### config.mk
export PLATFORM = asap7
export DESIGN_NAME = mask_scan_ctrl_flat
export DESIGN_NICKNAME = d
export VERILOG_FILES = /design/src/rtl/mask_pkg.sv /design/src/rtl/mask_scan_ctrl_if.sv /design/src/rtl/mask_raster_cnt.sv /design/src/rtl/mask_scan_ctrl.sv /design/src/flat_wrapper.sv
export SDC_FILE = /design/constraint.sdc
export NUM_CORES = 1
export LEC_CHECK = 0
export BUFFER_PORTS_ARGS = -buffer_cell BUFx2_ASAP7_75t_R
export CORE_ASPECT_RATIO = 0.8
export CORE_MARGIN = 0.75
export CORE_UTILIZATION = 55
export CORNER = TC
export CTS_CLUSTER_SIZE = 28
export DETAILED_ROUTE_END_ITERATION = 16
export PLACE_DENSITY_LB_ADDON = 0.3
export SLEW_MARGIN = 25
export SYNTH_ARGS = -nofsm -noshare
export SYNTH_HDL_FRONTEND = slang
export SYNTH_SLANG_ARGS = --single-unit
export TNS_END_PERCENT = 50
### constraint.sdc
# times in ps, capacitances in fF
create_clock -name clk_25 -period 520 [get_ports clk_25]
set_input_delay 104 -clock clk_25 [delete_from_list [all_inputs] [get_ports clk_25]]
set_output_delay 104 -clock clk_25 [all_outputs]
set_load 1 [all_outputs]
### src/rtl/mask_pkg.sv
// Shared types and widths for the mask frame sequencer.
package mask_pkg;

    localparam int THR_W  = 32;
    localparam int FCNT_W = 16;
    localparam int FG_W   = 20;

    typedef enum logic [2:0] {
        IDLE,
        ARM,
        SCAN,
        DRAIN,
        DONE
    } state_t;

    // Saturating increment so the foreground count sticks at all-ones instead of wrapping.
    function automatic logic [FG_W-1:0] sat_inc(input logic [FG_W-1:0] v, input logic en);
        return (en && (v != '1)) ? v + 1'b1 : v;
    endfunction

endpackage

### src/rtl/mask_scan_ctrl_if.sv
// Pixel-side bundle between the scan sequencer, sync controller and mask generator.
interface mask_scan_ctrl_if #(
    parameter int CW = 10
);

    logic                       pix_ready;
    logic                       read;
    logic [CW-1:0]              sync_x;
    logic [CW-1:0]              sync_y;
    logic [mask_pkg::THR_W-1:0] threshold;
    logic                       mg_valid;
    logic                       mg_mask;

    modport master (
        input  pix_ready, mg_valid, mg_mask,
        output read, sync_x, sync_y, threshold
    );

    modport slave (
        output pix_ready, mg_valid, mg_mask,
        input  read, sync_x, sync_y, threshold
    );

endinterface

### src/rtl/mask_raster_cnt.sv
// Raster x/y position counter: clear, advance-on-read and last-pixel flag.
module mask_raster_cnt #(
    parameter int H_ACTIVE = 640,
    parameter int V_ACTIVE = 480,
    parameter int CW       = 10
) (
    input  logic          clk_25,
    input  logic          rst,
    input  logic          clr,
    input  logic          adv,
    output logic [CW-1:0] x,
    output logic [CW-1:0] y,
    output logic          last
);

    localparam logic [CW-1:0] X_MAX = CW'(H_ACTIVE - 1);
    localparam logic [CW-1:0] Y_MAX = CW'(V_ACTIVE - 1);

    logic [CW-1:0] x_reg;
    logic [CW-1:0] y_reg;

    assign x    = x_reg;
    assign y    = y_reg;
    assign last = (x_reg == X_MAX) && (y_reg == Y_MAX);

    always_ff @(posedge clk_25 or posedge rst) begin
        if (rst) begin
            x_reg <= '0;
            y_reg <= '0;
        end else if (clr) begin
            x_reg <= '0;
            y_reg <= '0;
        end else if (adv) begin
            if (x_reg == X_MAX) begin
                x_reg <= '0;
                // Wrapping off the final pixel leaves the counter parked at the origin.
                y_reg <= last ? '0 : y_reg + 1'b1;
            end else begin
                x_reg <= x_reg + 1'b1;
            end
        end
    end

endmodule

### src/rtl/mask_scan_ctrl.sv
// Frame sequencer for the mask generator: raster walk, frame-stable threshold, completion stats.
// Optional foreground statistics enabled by defining MASK_SCAN_STATS_EN.
module mask_scan_ctrl
    import mask_pkg::*;
#(
    parameter int H_ACTIVE = 640,
    parameter int V_ACTIVE = 480,
    parameter int CW       = 10
) (
    input  logic              clk_25,
    input  logic              rst,
    input  logic              start,
    input  logic              abort,
    input  logic [THR_W-1:0]  thr_in,
    input  logic              thr_we,
    mask_scan_ctrl_if.master  pix,
    output logic              busy,
    output logic              frame_done,
    output logic [FCNT_W-1:0] frame_cnt,
    output logic [FG_W-1:0]   fg_count
);

    state_t             state_reg;
    state_t             state_next;
    logic [THR_W-1:0]   pending_reg;
    logic [THR_W-1:0]   thr_reg;
    logic [FCNT_W-1:0]  frame_cnt_reg;
    logic               rd;
    logic               cnt_clr;
    logic               abort_act;
    logic               last_pix;
    logic               frame_commit;
    logic [CW-1:0]      x_pos;
    logic [CW-1:0]      y_pos;

    assign abort_act    = abort && (state_reg != IDLE);
    // Abort also suppresses the strobe in its own cycle so no pixel is consumed mid-cancel.
    assign rd           = (state_reg == SCAN) && pix.pix_ready && !abort;
    assign cnt_clr      = (state_reg == ARM) || abort_act;
    assign frame_commit = (state_reg == DRAIN) && !abort;

    mask_raster_cnt #(
        .H_ACTIVE (H_ACTIVE),
        .V_ACTIVE (V_ACTIVE),
        .CW       (CW)
    ) u_raster (
        .clk_25 (clk_25),
        .rst    (rst),
        .clr    (cnt_clr),
        .adv    (rd),
        .x      (x_pos),
        .y      (y_pos),
        .last   (last_pix)
    );

    always_ff @(posedge clk_25 or posedge rst) begin
        if (rst) begin
            state_reg <= IDLE;
        end else begin
            state_reg <= state_next;
        end
    end

    always_comb begin
        state_next = state_reg;
        case (state_reg)
            IDLE:    if (start) state_next = ARM;
            ARM:     state_next = SCAN;
            SCAN:    if (rd && last_pix) state_next = DRAIN;
            DRAIN:   state_next = DONE;
            DONE:    state_next = IDLE;
            default: state_next = IDLE;
        endcase
        if (abort_act) begin
            state_next = IDLE;
        end
    end

    // Results are committed on the way into DONE so they are already visible during the pulse.
    always_ff @(posedge clk_25 or posedge rst) begin
        if (rst) begin
            pending_reg   <= '0;
            thr_reg       <= '0;
            frame_cnt_reg <= '0;
        end else begin
            if (thr_we) begin
                pending_reg <= thr_in;
            end
            if (state_reg == ARM) begin
                thr_reg <= pending_reg;
            end
            if (frame_commit) begin
                frame_cnt_reg <= frame_cnt_reg + 1'b1;
            end
        end
    end

`ifdef MASK_SCAN_STATS_EN
    logic [FG_W-1:0] acc_reg;
    logic [FG_W-1:0] acc_next;
    logic [FG_W-1:0] fg_reg;
    logic            fg_hit;

    assign fg_hit   = ((state_reg == SCAN) || (state_reg == DRAIN)) && pix.mg_valid && !pix.mg_mask;
    assign acc_next = sat_inc(acc_reg, fg_hit);

    always_ff @(posedge clk_25 or posedge rst) begin
        if (rst) begin
            acc_reg <= '0;
            fg_reg  <= '0;
        end else begin
            acc_reg <= (state_reg == ARM) ? '0 : acc_next;
            // The last pixel's result lands in DRAIN, so latch the updated sum.
            if (frame_commit) begin
                fg_reg <= acc_next;
            end
        end
    end

    assign fg_count = fg_reg;
`else
    logic unused_mg;
    assign unused_mg = pix.mg_valid ^ pix.mg_mask;
    assign fg_count  = '0;
`endif

    assign pix.read      = rd;
    assign pix.sync_x    = x_pos;
    assign pix.sync_y    = y_pos;
    assign pix.threshold = thr_reg;
    assign busy          = (state_reg != IDLE);
    assign frame_done    = (state_reg == DONE);
    assign frame_cnt     = frame_cnt_reg;

endmodule

### src/flat_wrapper.sv
// flat-port wrapper written by rule: the top's interface ports become plain ports
module mask_scan_ctrl_flat import mask_pkg::*;
#(
    parameter int H_ACTIVE = 640,
    parameter int V_ACTIVE = 480,
    parameter int CW       = 10
)
  (clk_25, rst, start, abort, thr_in, thr_we, busy, frame_done, frame_cnt, fg_count, pix_pix_ready, pix_mg_valid, pix_mg_mask, pix_read, pix_sync_x, pix_sync_y, pix_threshold);
  mask_scan_ctrl_if #(.CW(CW)) pix_i ();
  input  logic clk_25;
  input  logic rst;
  input  logic start;
  input  logic abort;
  input  logic [THR_W-1:0] thr_in;
  input  logic thr_we;
  output logic busy;
  output logic frame_done;
  output logic [FCNT_W-1:0] frame_cnt;
  output logic [FG_W-1:0] fg_count;
  input wire logic [$bits(pix_i.pix_ready)-1:0] pix_pix_ready;
  input wire logic [$bits(pix_i.mg_valid)-1:0] pix_mg_valid;
  input wire logic [$bits(pix_i.mg_mask)-1:0] pix_mg_mask;
  output wire logic [$bits(pix_i.read)-1:0] pix_read;
  output wire logic [$bits(pix_i.sync_x)-1:0] pix_sync_x;
  output wire logic [$bits(pix_i.sync_y)-1:0] pix_sync_y;
  output wire logic [$bits(pix_i.threshold)-1:0] pix_threshold;
  assign pix_i.pix_ready = pix_pix_ready;
  assign pix_i.mg_valid = pix_mg_valid;
  assign pix_i.mg_mask = pix_mg_mask;
  assign pix_read = pix_i.read;
  assign pix_sync_x = pix_i.sync_x;
  assign pix_sync_y = pix_i.sync_y;
  assign pix_threshold = pix_i.threshold;
  mask_scan_ctrl #(.H_ACTIVE(H_ACTIVE), .V_ACTIVE(V_ACTIVE), .CW(CW)) u_core (.clk_25(clk_25), .rst(rst), .start(start), .abort(abort), .thr_in(thr_in), .thr_we(thr_we), .pix(pix_i), .busy(busy), .frame_done(frame_done), .frame_cnt(frame_cnt), .fg_count(fg_count));
endmodule
### asap7_excerpts/config.mk
# Excerpt of asap7/config.mk
# The design's config.mk overrides what is set with ?=.
export DONT_USE_CELLS          = *x1p*_ASAP7* *xp*_ASAP7*
export DONT_USE_CELLS          += SDF* ICG*
export IO_PLACER_H             ?= M4
export IO_PLACER_V             ?= M5
export MIN_ROUTING_LAYER       ?= M2
export MIN_CLK_ROUTING_LAYER   ?= M4
export MAX_ROUTING_LAYER       ?= M7
### asap7_excerpts/tech.lef
# Excerpt of asap7/lef/asap7_tech_1x_201209.lef
LAYER M1
  TYPE ROUTING ;
  DIRECTION VERTICAL ;
  PITCH 0.036 ;
  WIDTH 0.018 ;
END M1
LAYER M2
  TYPE ROUTING ;
  DIRECTION HORIZONTAL ;
  WIDTH 0.018 ;
  PITCH 0.045 0.036 ;
END M2
LAYER M3
  TYPE ROUTING ;
  DIRECTION VERTICAL ;
  PITCH 0.036 ;
  WIDTH 0.018 ;
END M3
LAYER M4
  TYPE ROUTING ;
  DIRECTION HORIZONTAL ;
  PITCH 0.048 ;
  WIDTH 0.024 ;
END M4
LAYER M5
  TYPE ROUTING ;
  DIRECTION VERTICAL ;
  PITCH 0.048 ;
  WIDTH 0.024 ;
END M5
LAYER M6
  TYPE ROUTING ;
  DIRECTION HORIZONTAL ;
  PITCH 0.064 ;
  WIDTH 0.032 ;
END M6
LAYER M7
  TYPE ROUTING ;
  DIRECTION VERTICAL ;
  PITCH 0.064 ;
  WIDTH 0.032 ;
  TYPE ROUTING ;
  DIRECTION VERTICAL ;
END M7
# Excerpt of asap7/lef/asap7sc7p5t_28_R_1x_220121a.lef
SITE asap7sc7p5t
  CLASS CORE ;
  SIZE 0.054 BY 0.270 ;
END asap7sc7p5t
### asap7_excerpts/setRC.tcl
# Excerpt of asap7/setRC.tcl
# Resistance in kohm and capacitance in fF, per um of wire. Final timing uses extracted values instead.
set_layer_rc -layer M2 -resistance 4.62311E-02 -capacitance 1.84542E-01
set_layer_rc -layer M3 -resistance 3.63251E-02 -capacitance 1.53955E-01
set_layer_rc -layer M4 -resistance 2.03083E-02 -capacitance 1.89434E-01
set_layer_rc -layer M5 -resistance 1.93005E-02 -capacitance 1.71593E-01
set_layer_rc -layer M6 -resistance 1.18619E-02 -capacitance 1.76146E-01
set_layer_rc -layer M7 -resistance 1.25311E-02 -capacitance 1.47030E-01
set_wire_rc -signal -resistance 3.23151E-02 -capacitance 1.73323E-01
set_wire_rc -clock -resistance 5.13971E-02 -capacitance 1.44549E-01
### asap7_excerpts/cells.lib
/* Parts of the Liberty data used for synthesis and timing (excerpt, values as in the source).
   Cells: for some kinds of gate, the type with the most total area after synthesis (run 1). Some
   cells of the worst setup path after layout (run 1) are included. Some of that path's arcs have
   their delay table, in full. All files have the units and conditions of the first. Everything else
   is left out. */
/* asap7/lib/NLDM/asap7sc7p5t_INVBUF_RVT_TT_nldm_220122.lib.gz */
library (asap7sc7p5t_INVBUF_RVT_TT_nldm_211120) {
  delay_model : table_lookup;
  capacitive_load_unit (1,ff);
  leakage_power_unit : "1pW";
  time_unit : "1ps";
  voltage_unit : "1V";
  nom_temperature : 25;
  nom_voltage : 0.7;
  operating_conditions (PVT_0P7V_25C) {
    process : 1;
    temperature : 25;
    voltage : 0.7;
  }
  lu_table_template (delay_template_7x7_x1) {
    variable_1 : input_net_transition;
    variable_2 : total_output_net_capacitance;
  }
  cell (INVx1_ASAP7_75t_R) {
    area : 0.04374;
    leakage_power () {
      value : 51.1588;
    }
    pin (Y) {
      direction : output;
      function : "!A";
      timing () {
        related_pin : "A";
        timing_sense : negative_unate;
        timing_type : combinational;
        cell_rise (delay_template_7x7_x1) {
          index_1 ("5, 10, 20, 40, 80, 160, 320");
          index_2 ("0.72, 1.44, 2.88, 5.76, 11.52, 23.04, 46.08");
          values ( \
            "6.90715, 9.84125, 15.5755, 26.9756, 49.6911, 95.0852, 185.841", \
            "8.69936, 11.6159, 17.3129, 28.738, 51.4415, 96.774, 187.526", \
            "11.5932, 15.2686, 21.1646, 32.4575, 55.0418, 100.506, 191.151", \
            "15.6899, 20.6986, 28.2361, 39.9619, 62.513, 107.798, 198.791", \
            "21.0838, 28.1233, 38.7407, 54.3196, 77.9532, 123.03, 213.516", \
            "28.5652, 38.3047, 53.061, 74.7708, 106.1, 154.007, 243.749", \
            "38.8422, 52.0426, 72.259, 102.852, 146.785, 210.057, 305.864" \
          );
        }
      }
    }
    pin (A) {
      direction : input;
      capacitance : 0.619928;
    }
  }
}
/* asap7/lib/NLDM/asap7sc7p5t_OA_RVT_TT_nldm_211120.lib.gz */
library (asap7sc7p5t_OA_RVT_TT_nldm_211120) {
  cell (OA21x2_ASAP7_75t_R) {
    area : 0.10206;
    leakage_power () {
      value : 177.822;
    }
    pin (Y) {
      direction : output;
      function : "(A1 * B) + (A2 * B)";
    }
    pin (A1) {
      direction : input;
      capacitance : 0.554684;
    }
    pin (A2) {
      direction : input;
      capacitance : 0.584891;
    }
    pin (B) {
      direction : input;
      capacitance : 0.572654;
    }
  }
}
/* asap7/lib/NLDM/asap7sc7p5t_SEQ_RVT_TT_nldm_220123.lib */
library (asap7sc7p5t_SEQ_RVT_TT_nldm_220123) {
  cell (DFFASRHQNx1_ASAP7_75t_R) {
    area : 0.37908;
    leakage_power () {
      value : 288.555;
    }
    pin (QN) {
      direction : output;
      function : "IQN";
    }
    pin (CLK) {
      direction : input;
      capacitance : 0.462899;
    }
    pin (D) {
      direction : input;
      capacitance : 0.561679;
    }
    pin (RESETN) {
      direction : input;
      capacitance : 0.73979;
    }
    pin (SETN) {
      direction : input;
      capacitance : 1.07945;
    }
    ff (IQN,IQNN) {
      clear : "!SETN";
      clocked_on : "CLK";
      next_state : "!D";
      preset : "!RESETN";
    }
  }
}
/* asap7/lib/NLDM/asap7sc7p5t_SIMPLE_RVT_TT_nldm_211120.lib.gz */
library (asap7sc7p5t_SIMPLE_RVT_TT_nldm_211120) {
  lu_table_template (delay_template_7x7_x1) {
    variable_1 : input_net_transition;
    variable_2 : total_output_net_capacitance;
  }
  cell (NAND2x1_ASAP7_75t_R) {
    area : 0.08748;
    leakage_power () {
      value : 91.2355;
    }
    pin (Y) {
      direction : output;
      function : "(!A) + (!B)";
      timing () {
        related_pin : "B";
        timing_sense : negative_unate;
        timing_type : combinational;
        cell_fall (delay_template_7x7_x1) {
          index_1 ("5, 10, 20, 40, 80, 160, 320");
          index_2 ("0.72, 1.44, 2.88, 5.76, 11.52, 23.04, 46.08");
          values ( \
            "6.5223, 8.65977, 12.8212, 21.0656, 37.5115, 70.413, 136.198", \
            "8.14373, 10.2745, 14.4145, 22.6994, 39.1016, 72.107, 137.834", \
            "10.2158, 13.1088, 17.7457, 25.9856, 42.3784, 75.3163, 141.036", \
            "12.9037, 16.8992, 23.1671, 32.7547, 49.335, 82.1571, 147.899", \
            "15.9811, 21.3879, 30.0204, 43.0511, 62.8081, 95.4389, 161.352", \
            "19.2702, 26.6206, 38.4652, 56.308, 82.4591, 122.475, 188.335", \
            "21.6028, 31.7518, 47.6553, 72.2157, 108.6, 161.703, 241.635" \
          );
        }
      }
    }
    pin (A) {
      direction : input;
      capacitance : 0.990183;
    }
    pin (B) {
      direction : input;
      capacitance : 0.990331;
    }
  }
  cell (OR3x1_ASAP7_75t_R) {
    area : 0.08748;
    leakage_power () {
      value : 98.7865;
    }
    pin (Y) {
      direction : output;
      function : "(A) + (B) + (C)";
    }
    pin (A) {
      direction : input;
      capacitance : 0.591509;
    }
    pin (B) {
      direction : input;
      capacitance : 0.553062;
    }
    pin (C) {
      direction : input;
      capacitance : 0.553348;
    }
  }
}
The excerpt's cells in the synthesized netlist (run 1) --
Instances and area:
- DFFASRHQNx1 | count 103, total area 39.045 um^2
- OA21x2 | count 69, total area 7.042 um^2
- INVx1 | count 139, total area 6.080 um^2
- OR3x1 | count 48, total area 4.199 um^2
- NAND2x1 | count 41, total area 3.587 um^2
- other types (22) | count 147, total area 14.536 um^2
- all cells | count 547, total area 74.489 um^2

Worst setup path after layout (run 1), arc by arc --
Loads are pin plus wire capacitance. Wire resistance can move a delay away from a plain table lookup.
Launch: path kind flip-flop to output port, launch clock arrival 66.8 ps
Arcs:
- DFFASRHQNx1 | pins CLK -> QN, transitions rise -> rise, wire delay to the input 0.0 ps, input transition 28.9 ps, load 1.22 fF, arc delay 62.4 ps, arrival at the output 129.2 ps
- BUFx3 | pins A -> Y, transitions rise -> rise, wire delay to the input 0.1 ps, input transition 23.9 ps, load 30.33 fF, arc delay 54.7 ps, arrival at the output 184.0 ps
- NAND2x1 | pins B -> Y, transitions rise -> fall, wire delay to the input 2.1 ps, input transition 102.9 ps, load 0.65 fF, arc delay 16.3 ps, arrival at the output 202.4 ps
- OR4x1 | pins D -> Y, transitions fall -> fall, wire delay to the input 0.0 ps, input transition 22.2 ps, load 7.39 fF, arc delay 66.8 ps, arrival at the output 269.3 ps
- INVx1 | pins A -> Y, transitions fall -> rise, wire delay to the input 0.7 ps, input transition 61.8 ps, load 1.25 fF, arc delay 23.1 ps, arrival at the output 293.1 ps
- BUFx2 | pins A -> Y, transitions rise -> rise, wire delay to the input 0.1 ps, input transition 26.4 ps, load 1.09 fF, arc delay 23.1 ps, arrival at the output 316.3 ps
At the end point: arrival time 316.4 ps, data required time 416.0 ps, slack 99.6 ps

==> flow_summary.toml, run 1 <==
[clock_tree]
ctsLongestPathBuffers = 2
tritoncts = "built"
cts_setup_buffers = 0
cts_hold_buffers = 0
cts_resized = 0
clk_pin_slew_ps = 30
clk_latency_ps = 67
h-tree-depth = 3
cts_root_buffer = "BUFx4"
cts_sinks = 103
numCtsBuffers = 9

[synth]
syn_area_per_cell_um2 = 0.136
synth_cell_types = 27
synth_top_area_cell = "DFFASRHQNx1"
synth_top_cell_area_share = 0.524
synth-seq-area-share = 0.524
synth_seq_cells = 103
yosys_warnings = 1
synth_area_leaders = "DFFASRHQNx1, OA21x2, INVx1"
synthCells = 547
synth_area_um2 = 74.5

[routing]
dr.pass1.iters = 3
vias = 5172
route.detailed.drc = 0
wl_per_cell_um = 1.58
routed_via_density = 6.22
ant_nets = 0
initialDrtViolationCount = 128
drt-total-wl_mm = 1.31

[layout]
area_growth_pct = 19.8
layout_commonest_cell = "INVx1"
n_fill_cell = 713
diodes = 0
layout_common_cells = "INVx1, BUFx2, DFFASRHQNx1, TIEHIx1, OA21x2"
final_layout_size_suffix_gt1_frac = 0.311
layout.nets = 790

[worst_setup_path]
r2r_cells = 5
r2r-end = "u_core.frame_cnt[15]"
cp.required_ps = 416
cp_slowest_cell = "OR4x1"
crit_fanout = 40
critical-path-top-delay-family = "buffers and inverters"
path_depth = 5
rr_startpoint = "u_core.state_reg[1]"
critical_path_class = "reg2out"
critPathMaxStageDelay_ps = 67
crit_arrival_ps = 316
worstPathCellList = "BUFx3, NAND2x1, OR4x1, INVx1, BUFx2"
reg2reg_slack_ps = 134
crit_buf_inv = 3
crit_path_start_kind = "register"
cp-end-kind = "primary output"

[floorplanning]
start_util = 0.560
rows = 38
die_x_um = 14.5
core_um2 = 133
die-area_um2 = 173
die_h_um = 11.9
pin_count = 131

[grt]
top_usage_layer = "M2"
grt_pass1_wl_mm = 2.19
grt.total_usage = 0.0987
use_m2 = 0.225
grt_overflow_total = 0
use_m3 = 0.191
grtUsagem4 = 0.0394
grt_pass1_vias = 4990
grt_start_max_net_pins = 67

[run]
cap_viol_max_count = 0

[timing]
final.period_utilization = 0.808
setup_tns_ps = 0
worstMarginPinSlew_ps = 212
rsz0062_at_grt = "false"
period_needed_ps = 420
finClkSkew_ps = 4.98
fmax_mhz = 2380
setup_violations = 0
hold_violations = 0
layout_setup_ws_ps = 99.6
maxSlewHeadroom = 0.338
report.final.slew_viol_count = 0

[power]
leakage_nw = 59.0
peakVddDrop_v = 0.00257
power_density_nw_per_um2 = 7470

[hold_path]
hold_path_depth = 4
min_path_type = "in2reg"
min_from = "thr_in[0]"
min_delay_worst_endpoint = "u_core.pending_reg[0]"

[run_status]
status = "completed"

[place]
gp_congestion = 0.560
pre_cts_slack_ps = 96.8
port_buffers = 108
dp_hpwl_um = 955
==> tightest hold or removal path, cell delays in order <==
cell and delay [ps]:
BUFx2 15, INVx1 7, NAND2x1 7, OA21x2 15
==> area by class of cell <==
type / instances / area [um2] / share of cell area
clock buffer: 12 / 1.34 / 0.0150
clock inverter: 4 / 0.350 / 0.00392
sequential: 103 / 39.0 / 0.438
tap: 76 / 2.22 / 0.0248
multi-input combinational: 258 / 25.8 / 0.290
inverter: 140 / 6.17 / 0.0691
timing repair buffer: 115 / 8.89 / 0.0997
tie: 123 / 5.38 / 0.0603
==> layer usage <==
layer / wire length (um) / share of wire / up-vias
M2: 491 / 0.37 / 2819
M1: - / - / 1947
M7: 0 / 0 / -
M3: 620 / 0.47 / 330
M5: 53 / 0.040 / 0
M6: 0 / 0 / 0
M4: 146 / 0.11 / 76
==> cells in the mapped netlist <==
master and instances:
INVx1 139, DFFASRHQNx1 103, OA21x2 69, OR3x1 48, NAND2x1 41, BUFx2 40
AND3x1 15, XNOR2x2 15, AO21x1 11, NOR2x1 9, OAI21x1 9, OR4x1 8
OR5x1 8, AND2x2 6, OR2x2 6, OA211x2 5, AOI21x1 3, BUFx4f 2
XNOR2x1 2, AND4x1 1, BUFx3 1, BUFx6f 1, INVx2 1, OAI22x1 1
TIEHIx1 1, TIELOx1 1, XOR2x2 1
==> cells by family after synthesis <==
| kind of cell | count (synthesis) | share of synthesized area |
|---|---|---|
| XOR/XNOR | 18 | 0.0391 |
| AO/OA/AOI/OAI | 98 | 0.136 |
| flip-flops | 103 | 0.524 |
| AND/OR/NAND/NOR | 142 | 0.172 |
| other | 2 | 0.00117 |
| buffers and inverters | 184 | 0.128 |
==> where the power goes <==
part / internal, mW / leakage (nW) / switching, mW
Combinational: 0.120 / 38.7 / 0.124
Sequential: 0.270 / 18.3 / 0.0262
Clock: 0.0500 / 2.03 / 0.0765
==> metrics by stage <==
| step | power, mW | hold WS [ps] | std cells | util | instance area [um2] |
|---|---|---|---|---|---|
| 6_report | 0.667 | 61.3 | 831 | 0.671 | 89.2 |
| 3_3_place_gp | 0.543 | 66.3 | 813 | 0.654 | 87.0 |
| 2_1_floorplan | 0.480 | 67.1 | 668 | - | 79.8 |
| 5_1_grt | 0.694 | 56.1 | 831 | 0.671 | 89.2 |
| 3_5_place_dp | 0.547 | 66.0 | 815 | 0.658 | 87.5 |
| 4_1_cts | 0.671 | 59.4 | 831 | 0.671 | 89.2 |
==> worst max-delay path by stage <==
stage	to	slack, ps	startpoint
2_1_floorplan	u_core.frame_cnt[15]	122	abort
3_3_place_gp	u_core.frame_cnt[15]	99	abort
3_5_place_dp	u_core.frame_cnt[15]	97	abort
4_1_cts	pix_read	92	u_core.state_reg[0]
5_1_grt	pix_read	77	u_core.state_reg[0]
6_report	pix_read	100	u_core.state_reg[0]
(Power assumes the default switching activity.)
==> run 2: changes to the inputs <==
==> constraint.sdc (replaced) <==
# times in ps, capacitances in fF
create_clock -name clk_25 -period 435 [get_ports clk_25]
set_input_delay 87 -clock clk_25 [delete_from_list [all_inputs] [get_ports clk_25]]
set_output_delay 87 -clock clk_25 [all_outputs]
set_load 1 [all_outputs]
==> run 2 against run 1 <==
  * Clock power increased by 22%
  * Sequential power increased by 20%
  * Register-to-register slack got worse by 120 ps
  * Core utilization decreased by 0.22 points
  * Combinational power increased by 19%
  * Die area unchanged
  * Non-clock buffer count decreased by 1
  * First-iteration DRC count decreased by 30%
  * Global-route usage decreased by 0.16 points
  * Critical path depth increased by 1
  * Setup slack got worse by 82 ps
  * Largest cell class unchanged
==> flow_summary.toml, run 2 (same netlist as run 1, synthesis figures left out) <==
[clock_tree]
clk_latency_ps = 67
h-tree-depth = 3
clk_pin_slew_ps = 30
ctsLongestPathBuffers = 2
numCtsBuffers = 9
cts_hold_buffers = 0
cts_resized = 0
cts_root_buffer = "BUFx4"
cts_setup_buffers = 0
tritoncts = "built"
cts_sinks = 103

[worst_setup_path]
crit_fanout = 20
path_depth = 6
cp_slowest_cell = "DFFASRHQNx1"
crit_arrival_ps = 466
crit_buf_inv = 0
worstPathCellList = "NAND2x1, NOR2x1, AOI21x1, AND2x2, AO21x1, OA211x2"
cp-end-kind = "register"
crit_path_start_kind = "register"
r2r_cells = 6
critical-path-top-delay-family = "simple AND/OR/NAND/NOR gates"
critPathMaxStageDelay_ps = 94
cp.required_ps = 484
critical_path_class = "reg2reg"

[routing]
wl_per_cell_um = 1.57
route.detailed.drc = 0
wl_m2_um = 497
initialDrtViolationCount = 90
drt-total-wl_mm = 1.31
wl_m3_um = 605
dr.pass1.iters = 6
vias = 5081
ant_nets = 0
routed_via_density = 6.12
wl_m4_um = 138

[power]
leakage_nw = 58.7
power_density_nw_per_um2 = 8980
internal-power_mw = 0.528
peakVddDrop_v = 0.00294
clock_power_share = 0.194
switchingPower_mw = 0.270
p_total_mw = 0.798
combinationalPowerShare = 0.363
p_seq_frac = 0.443
swShare = 0.338

[layout]
layout.nets = 789
n_fill_cell = 705
final_layout_size_suffix_gt1_frac = 0.310
area_growth_pct = 19.4
diodes = 0
layout_commonest_cell = "INVx1"
layout_common_cells = "INVx1, BUFx2, DFFASRHQNx1, TIEHIx1, OA21x2"

[floorplanning]
die_x_um = 14.5
rows = 38
start_util = 0.560
die_h_um = 11.9
pin_count = 131
die-area_um2 = 173
core_um2 = 133

[place]
port_buffers = 108
dp_hpwl_um = 950
gp_congestion = 0.559

[hold_path]
hold_path_depth = 4
min_path_type = "in2reg"

[timing]
hold_violations = 0
final.period_utilization = 0.959
maxSlewHeadroom = 0.480
finClkSkew_ps = 5.02
report.final.slew_viol_count = 0
fmax_mhz = 2400
setup_violations = 0
rsz0062_at_grt = "false"
setup_tns_ps = 0
period_needed_ps = 417
worstMarginPinSlew_ps = 166

[run_status]
status = "completed"

[grt]
grt.total_usage = 0.0971
grt_start_max_net_pins = 55
grt_pass1_wl_mm = 2.16
grt_pass1_vias = 4861
grt_overflow_total = 0

[run]
cap_viol_max_count = 0
run 2: final timing paths:
kind / start / to / slack, ps
min in group asynchronous: rst / u_core.frame_cnt[14] / 48
hold reg to reg: u_core.frame_cnt[15] / u_core.frame_cnt[15] / 65
hold / removal: thr_in[12] / u_core.pending_reg[12] / 45
setup / recovery: u_core.state_reg[1] / u_core.u_raster.y[8] / 18
max in group asynchronous: rst / u_core.pix.threshold[23] / 254
setup reg to reg: u_core.state_reg[1] / u_core.u_raster.y[8] / 18
run 2: metal layers:
layer	global-route usage	share of wire
M7	0	0
M6	0	0
M5	0.0345	0.050
M4	0.0394	0.11
M3	0.187	0.46
M2	0.220	0.38
run 2: worst reg2reg max path: stages (launching register included):
cell and delay (ps):
DFFASRHQNx1 94, NAND2x1 90, NOR2x1 44, AOI21x1 74, AND2x2 45, AO21x1 24, OA211x2 29
run 2: area by class of cell:
| cell class | count | area (um2) | area share |
|---|---|---|---|
| inverter | 140 | 6.17 | 0.0693 |
| sequential | 103 | 39.0 | 0.439 |
| clock buffer | 12 | 1.40 | 0.0157 |
| clock inverter | 4 | 0.321 | 0.00361 |
| multi-input combinational | 258 | 25.8 | 0.290 |
| tie | 123 | 5.38 | 0.0605 |
| tap | 76 | 2.22 | 0.0249 |
| timing repair buffer | 114 | 8.57 | 0.0964 |
run 2: power by group through the flow:
stage                     registers (mW)  logic (mW)  clock network, mW
after floorplan                    0.357       0.216                  0
after global placement             0.361       0.287                  0
after detailed placement           0.362       0.290                  0
after CTS                          0.354       0.292              0.157
after global routing               0.357       0.307              0.165
final                              0.354       0.290              0.155
run 2: stage by stage:
stage / setup slack [ps] / std cells / hold slack [ps] / instance area [um2] / util
after floorplan: 54.3 / 668 / 67.1 / 79.8 / -
after global placement: 34.2 / 814 / 65.8 / 87.2 / 0.656
after detailed placement: 26.0 / 814 / 66.1 / 87.2 / 0.656
after CTS: 20.3 / 830 / 43.4 / 88.9 / 0.669
after global routing: 1.53 / 830 / 40.6 / 88.9 / 0.669
final: 18.0 / 830 / 45.0 / 88.9 / 0.669
==> run 3: changes to the inputs <==
--- a/config.mk
+++ b/config.mk
@@ -12,9 +12,12 @@
 export CORNER = TC
 export CTS_CLUSTER_SIZE = 28
 export DETAILED_ROUTE_END_ITERATION = 16
+export HOLD_SLACK_MARGIN = 6.0
 export PLACE_DENSITY_LB_ADDON = 0.3
 export SLEW_MARGIN = 25
 export SYNTH_ARGS = -nofsm -noshare
 export SYNTH_HDL_FRONTEND = slang
+export SYNTH_HIERARCHICAL = 1
+export SYNTH_MINIMUM_KEEP_SIZE = 0
 export SYNTH_SLANG_ARGS = --single-unit
 export TNS_END_PERCENT = 50
==> run 3 against run 2 <==
  * Non-clock buffer count is 2 lower
  * Power is 3.5% lower
  * Maximum frequency is 16% higher
  * Critical endpoint is now u_core/state_reg[0]
  * Largest cell class unchanged
  * Largest power group unchanged
==> flow_summary.toml, run 3 <==
[run_status]
status = "completed"

[worst_setup_path]
cp-startpoint = "u_core/u_raster/x[1]"
critical_path_class = "reg2reg"
crit_fanout = 10
critPathMaxStageDelay_ps = 82
rr_startpoint = "u_core/u_raster/x[1]"
crit_buf_inv = 1
crit_arrival_ps = 407
cp.required_ps = 483
critical-path-top-delay-family = "simple AND/OR/NAND/NOR gates"
crit_path_start_kind = "register"
cp-end-kind = "register"
worstPathCellList = "OR4x2, OR3x1, OR4x1, INVx1, AND4x1, AO21x1, AND3x1"
cp_slowest_cell = "DFFASRHQNx1"

[hold_path]
min_from = "thr_in[9]"
min_path_type = "in2reg"

[layout]
area_growth_pct = 19.7
layout_commonest_cell = "BUFx2"
multi_input_area_um2 = 26.9
n_fill_cell = 676
final_layout_size_suffix_gt1_frac = 0.350
seq_area_um2 = 39.0
layout.nets = 722
fin_area_um2 = 87.0
layout_common_cells = "BUFx2, DFFASRHQNx1, TIEHIx1, INVx1, OA21x2"
final_cell_count_no_fill = 760
diodes = 0

[grt]
grt_start_max_net_pins = 65
grt.total_usage = 0.0920
grt_pass1_wl_mm = 2.06
grt_overflow_total = 0
grt_pass1_vias = 4600

[clock_tree]
ctsLongestPathBuffers = 2
clk_pin_slew_ps = 29
cts_sinks = 103
tritoncts = "built"
cts_hold_buffers = 0
cts_setup_buffers = 0
cts_root_buffer = "BUFx4"
cts_resized = 0
clk_latency_ps = 65
h-tree-depth = 3
numCtsBuffers = 9

[timing]
period_needed_ps = 359
maxSlewHeadroom = 0.294
final.period_utilization = 0.824
report.final.slew_viol_count = 0
hold_violations = 0
setup_tns_ps = 0
fmax_mhz = 2790
rsz0062_at_grt = "false"
worstMarginPinSlew_ps = 226
finClkSkew_ps = 4.25
layout_setup_ws_ps = 76.5
setup_violations = 0

[power]
switchingPower_mw = 0.249
combinationalPowerShare = 0.337
leakage_nw = 56.7
p_seq_frac = 0.463
clock_power_share = 0.200
peakVddDrop_v = 0.00259
internal-power_mw = 0.521
power_density_nw_per_um2 = 8850
p_total_mw = 0.770
swShare = 0.323

[routing]
initialDrtViolationCount = 183
drt-total-wl_mm = 1.25
wl_per_cell_um = 1.64
route.detailed.drc = 0
wl_m3_um = 590
vias = 4851
wl_m4_um = 142
routed_via_density = 6.38
dr.pass1.iters = 3
wl_m2_um = 452
ant_nets = 0

[floorplanning]
die-area_um2 = 169
die_h_um = 11.8
start_util = 0.569
die_x_um = 14.4
rows = 37
pin_count = 131
core_um2 = 128

[synth]
synth_seq_cells = 103
ys_async_sr_fraction = 1.00
synth_area_um2 = 72.7
synth_flop_cell = "DFFASRHQNx1"
yosysMostFrequentCell = "DFFASRHQNx1"
synth_top_cell_area_share = 0.537
synthCells = 479
synth-seq-area-share = 0.537
synth_area_leaders = "DFFASRHQNx1, OA21x2, NAND2x1"
synth_commonest_cells = "DFFASRHQNx1, INVx1, OA21x2"
syn_area_per_cell_um2 = 0.152
synth_top_area_cell = "DFFASRHQNx1"
synth_cell_types = 30
yosys_warnings = 34

[place]
dp_hpwl_um = 915
pre_cts_slack_ps = 73.2
placed_area_um2 = 85.3
gp_congestion = 0.570
port_buffers = 108
place_inst = 745

[run]
cap_viol_max_count = 0
==> run 3: cell types whose count changed after synthesis, moves of 4 or more <==
cell / delta
OR4x1: +4
OR3x1: -33
OR2x2: -5
OA21x2: +4
OA211x2: -4
OA31x2: +5
AND3x1: -5
INVx1: -61
NAND2x1: +27
AND5x1: +6
AO21x1: -8
==> run 3: per-stage QoR <==
stage / util / hold WS (ps)
2_1_floorplan: - / 67.1
3_3_place_gp: 0.667 / 66.3
3_5_place_dp: 0.667 / 65.8
4_1_cts: 0.681 / 37.0
5_1_grt: 0.681 / 32.8
6_report: 0.681 / 38.5
==> run 3: path summary, 6_finish.rpt <==
path	endpoint	slack (ps)	cells past startpoint
setup / recovery	u_core/state_reg[0]	76	7
hold / removal	u_core/pending_reg[9]	38	2
setup reg to reg	u_core/state_reg[0]	76	7
hold reg to reg	u_core/frame_cnt[15]	65	2
max in group asynchronous	u_core/pending_reg[15]	278	3
min in group asynchronous	u_core/state_reg[0]	44	2
==> run 3: power by group through the flow <==
stage	Combinational (mW)	Clock, mW	Sequential [mW]
4_1_cts	0.262	0.157	0.356
5_1_grt	0.275	0.165	0.360
6_report	0.260	0.154	0.357
3_5_place_dp	0.260	0	0.364
2_1_floorplan	0.187	0	0.360
3_3_place_gp	0.258	0	0.363
==> run 3: cell families (layout without fill, tap and decap cells) <==
| group | after synthesis | after routing | synth area share |
|---|---|---|---|
| AND/OR/NAND/NOR | 144 | 144 | 0.186 |
| flip-flops | 103 | 103 | 0.537 |
| other | 3 | 123 | 0.00181 |
| AO/OA/AOI/OAI | 91 | 91 | 0.142 |
| buffers and inverters | 119 | 206 | 0.0909 |
| XOR/XNOR | 19 | 19 | 0.0423 |
==> run 3: layout make-up <==
type                            count  area share
Sequential cell                   103       0.449
Timing Repair Buffer              112      0.0958
Clock inverter                      2     0.00184
Tie cell                          123      0.0618
Tap cell                           74      0.0248
Clock buffer                       13      0.0178
Inverter                           79      0.0402
Multi-Input combinational cell    254       0.309
==> run 3: per-layer routing <==
metal / GRT usage / share of wire
M4: 0.0377 / 0.11
M5: 0.0325 / 0.050
M6: 0 / 0
M3: 0.179 / 0.47
M7: 0 / 0
M2: 0.207 / 0.36
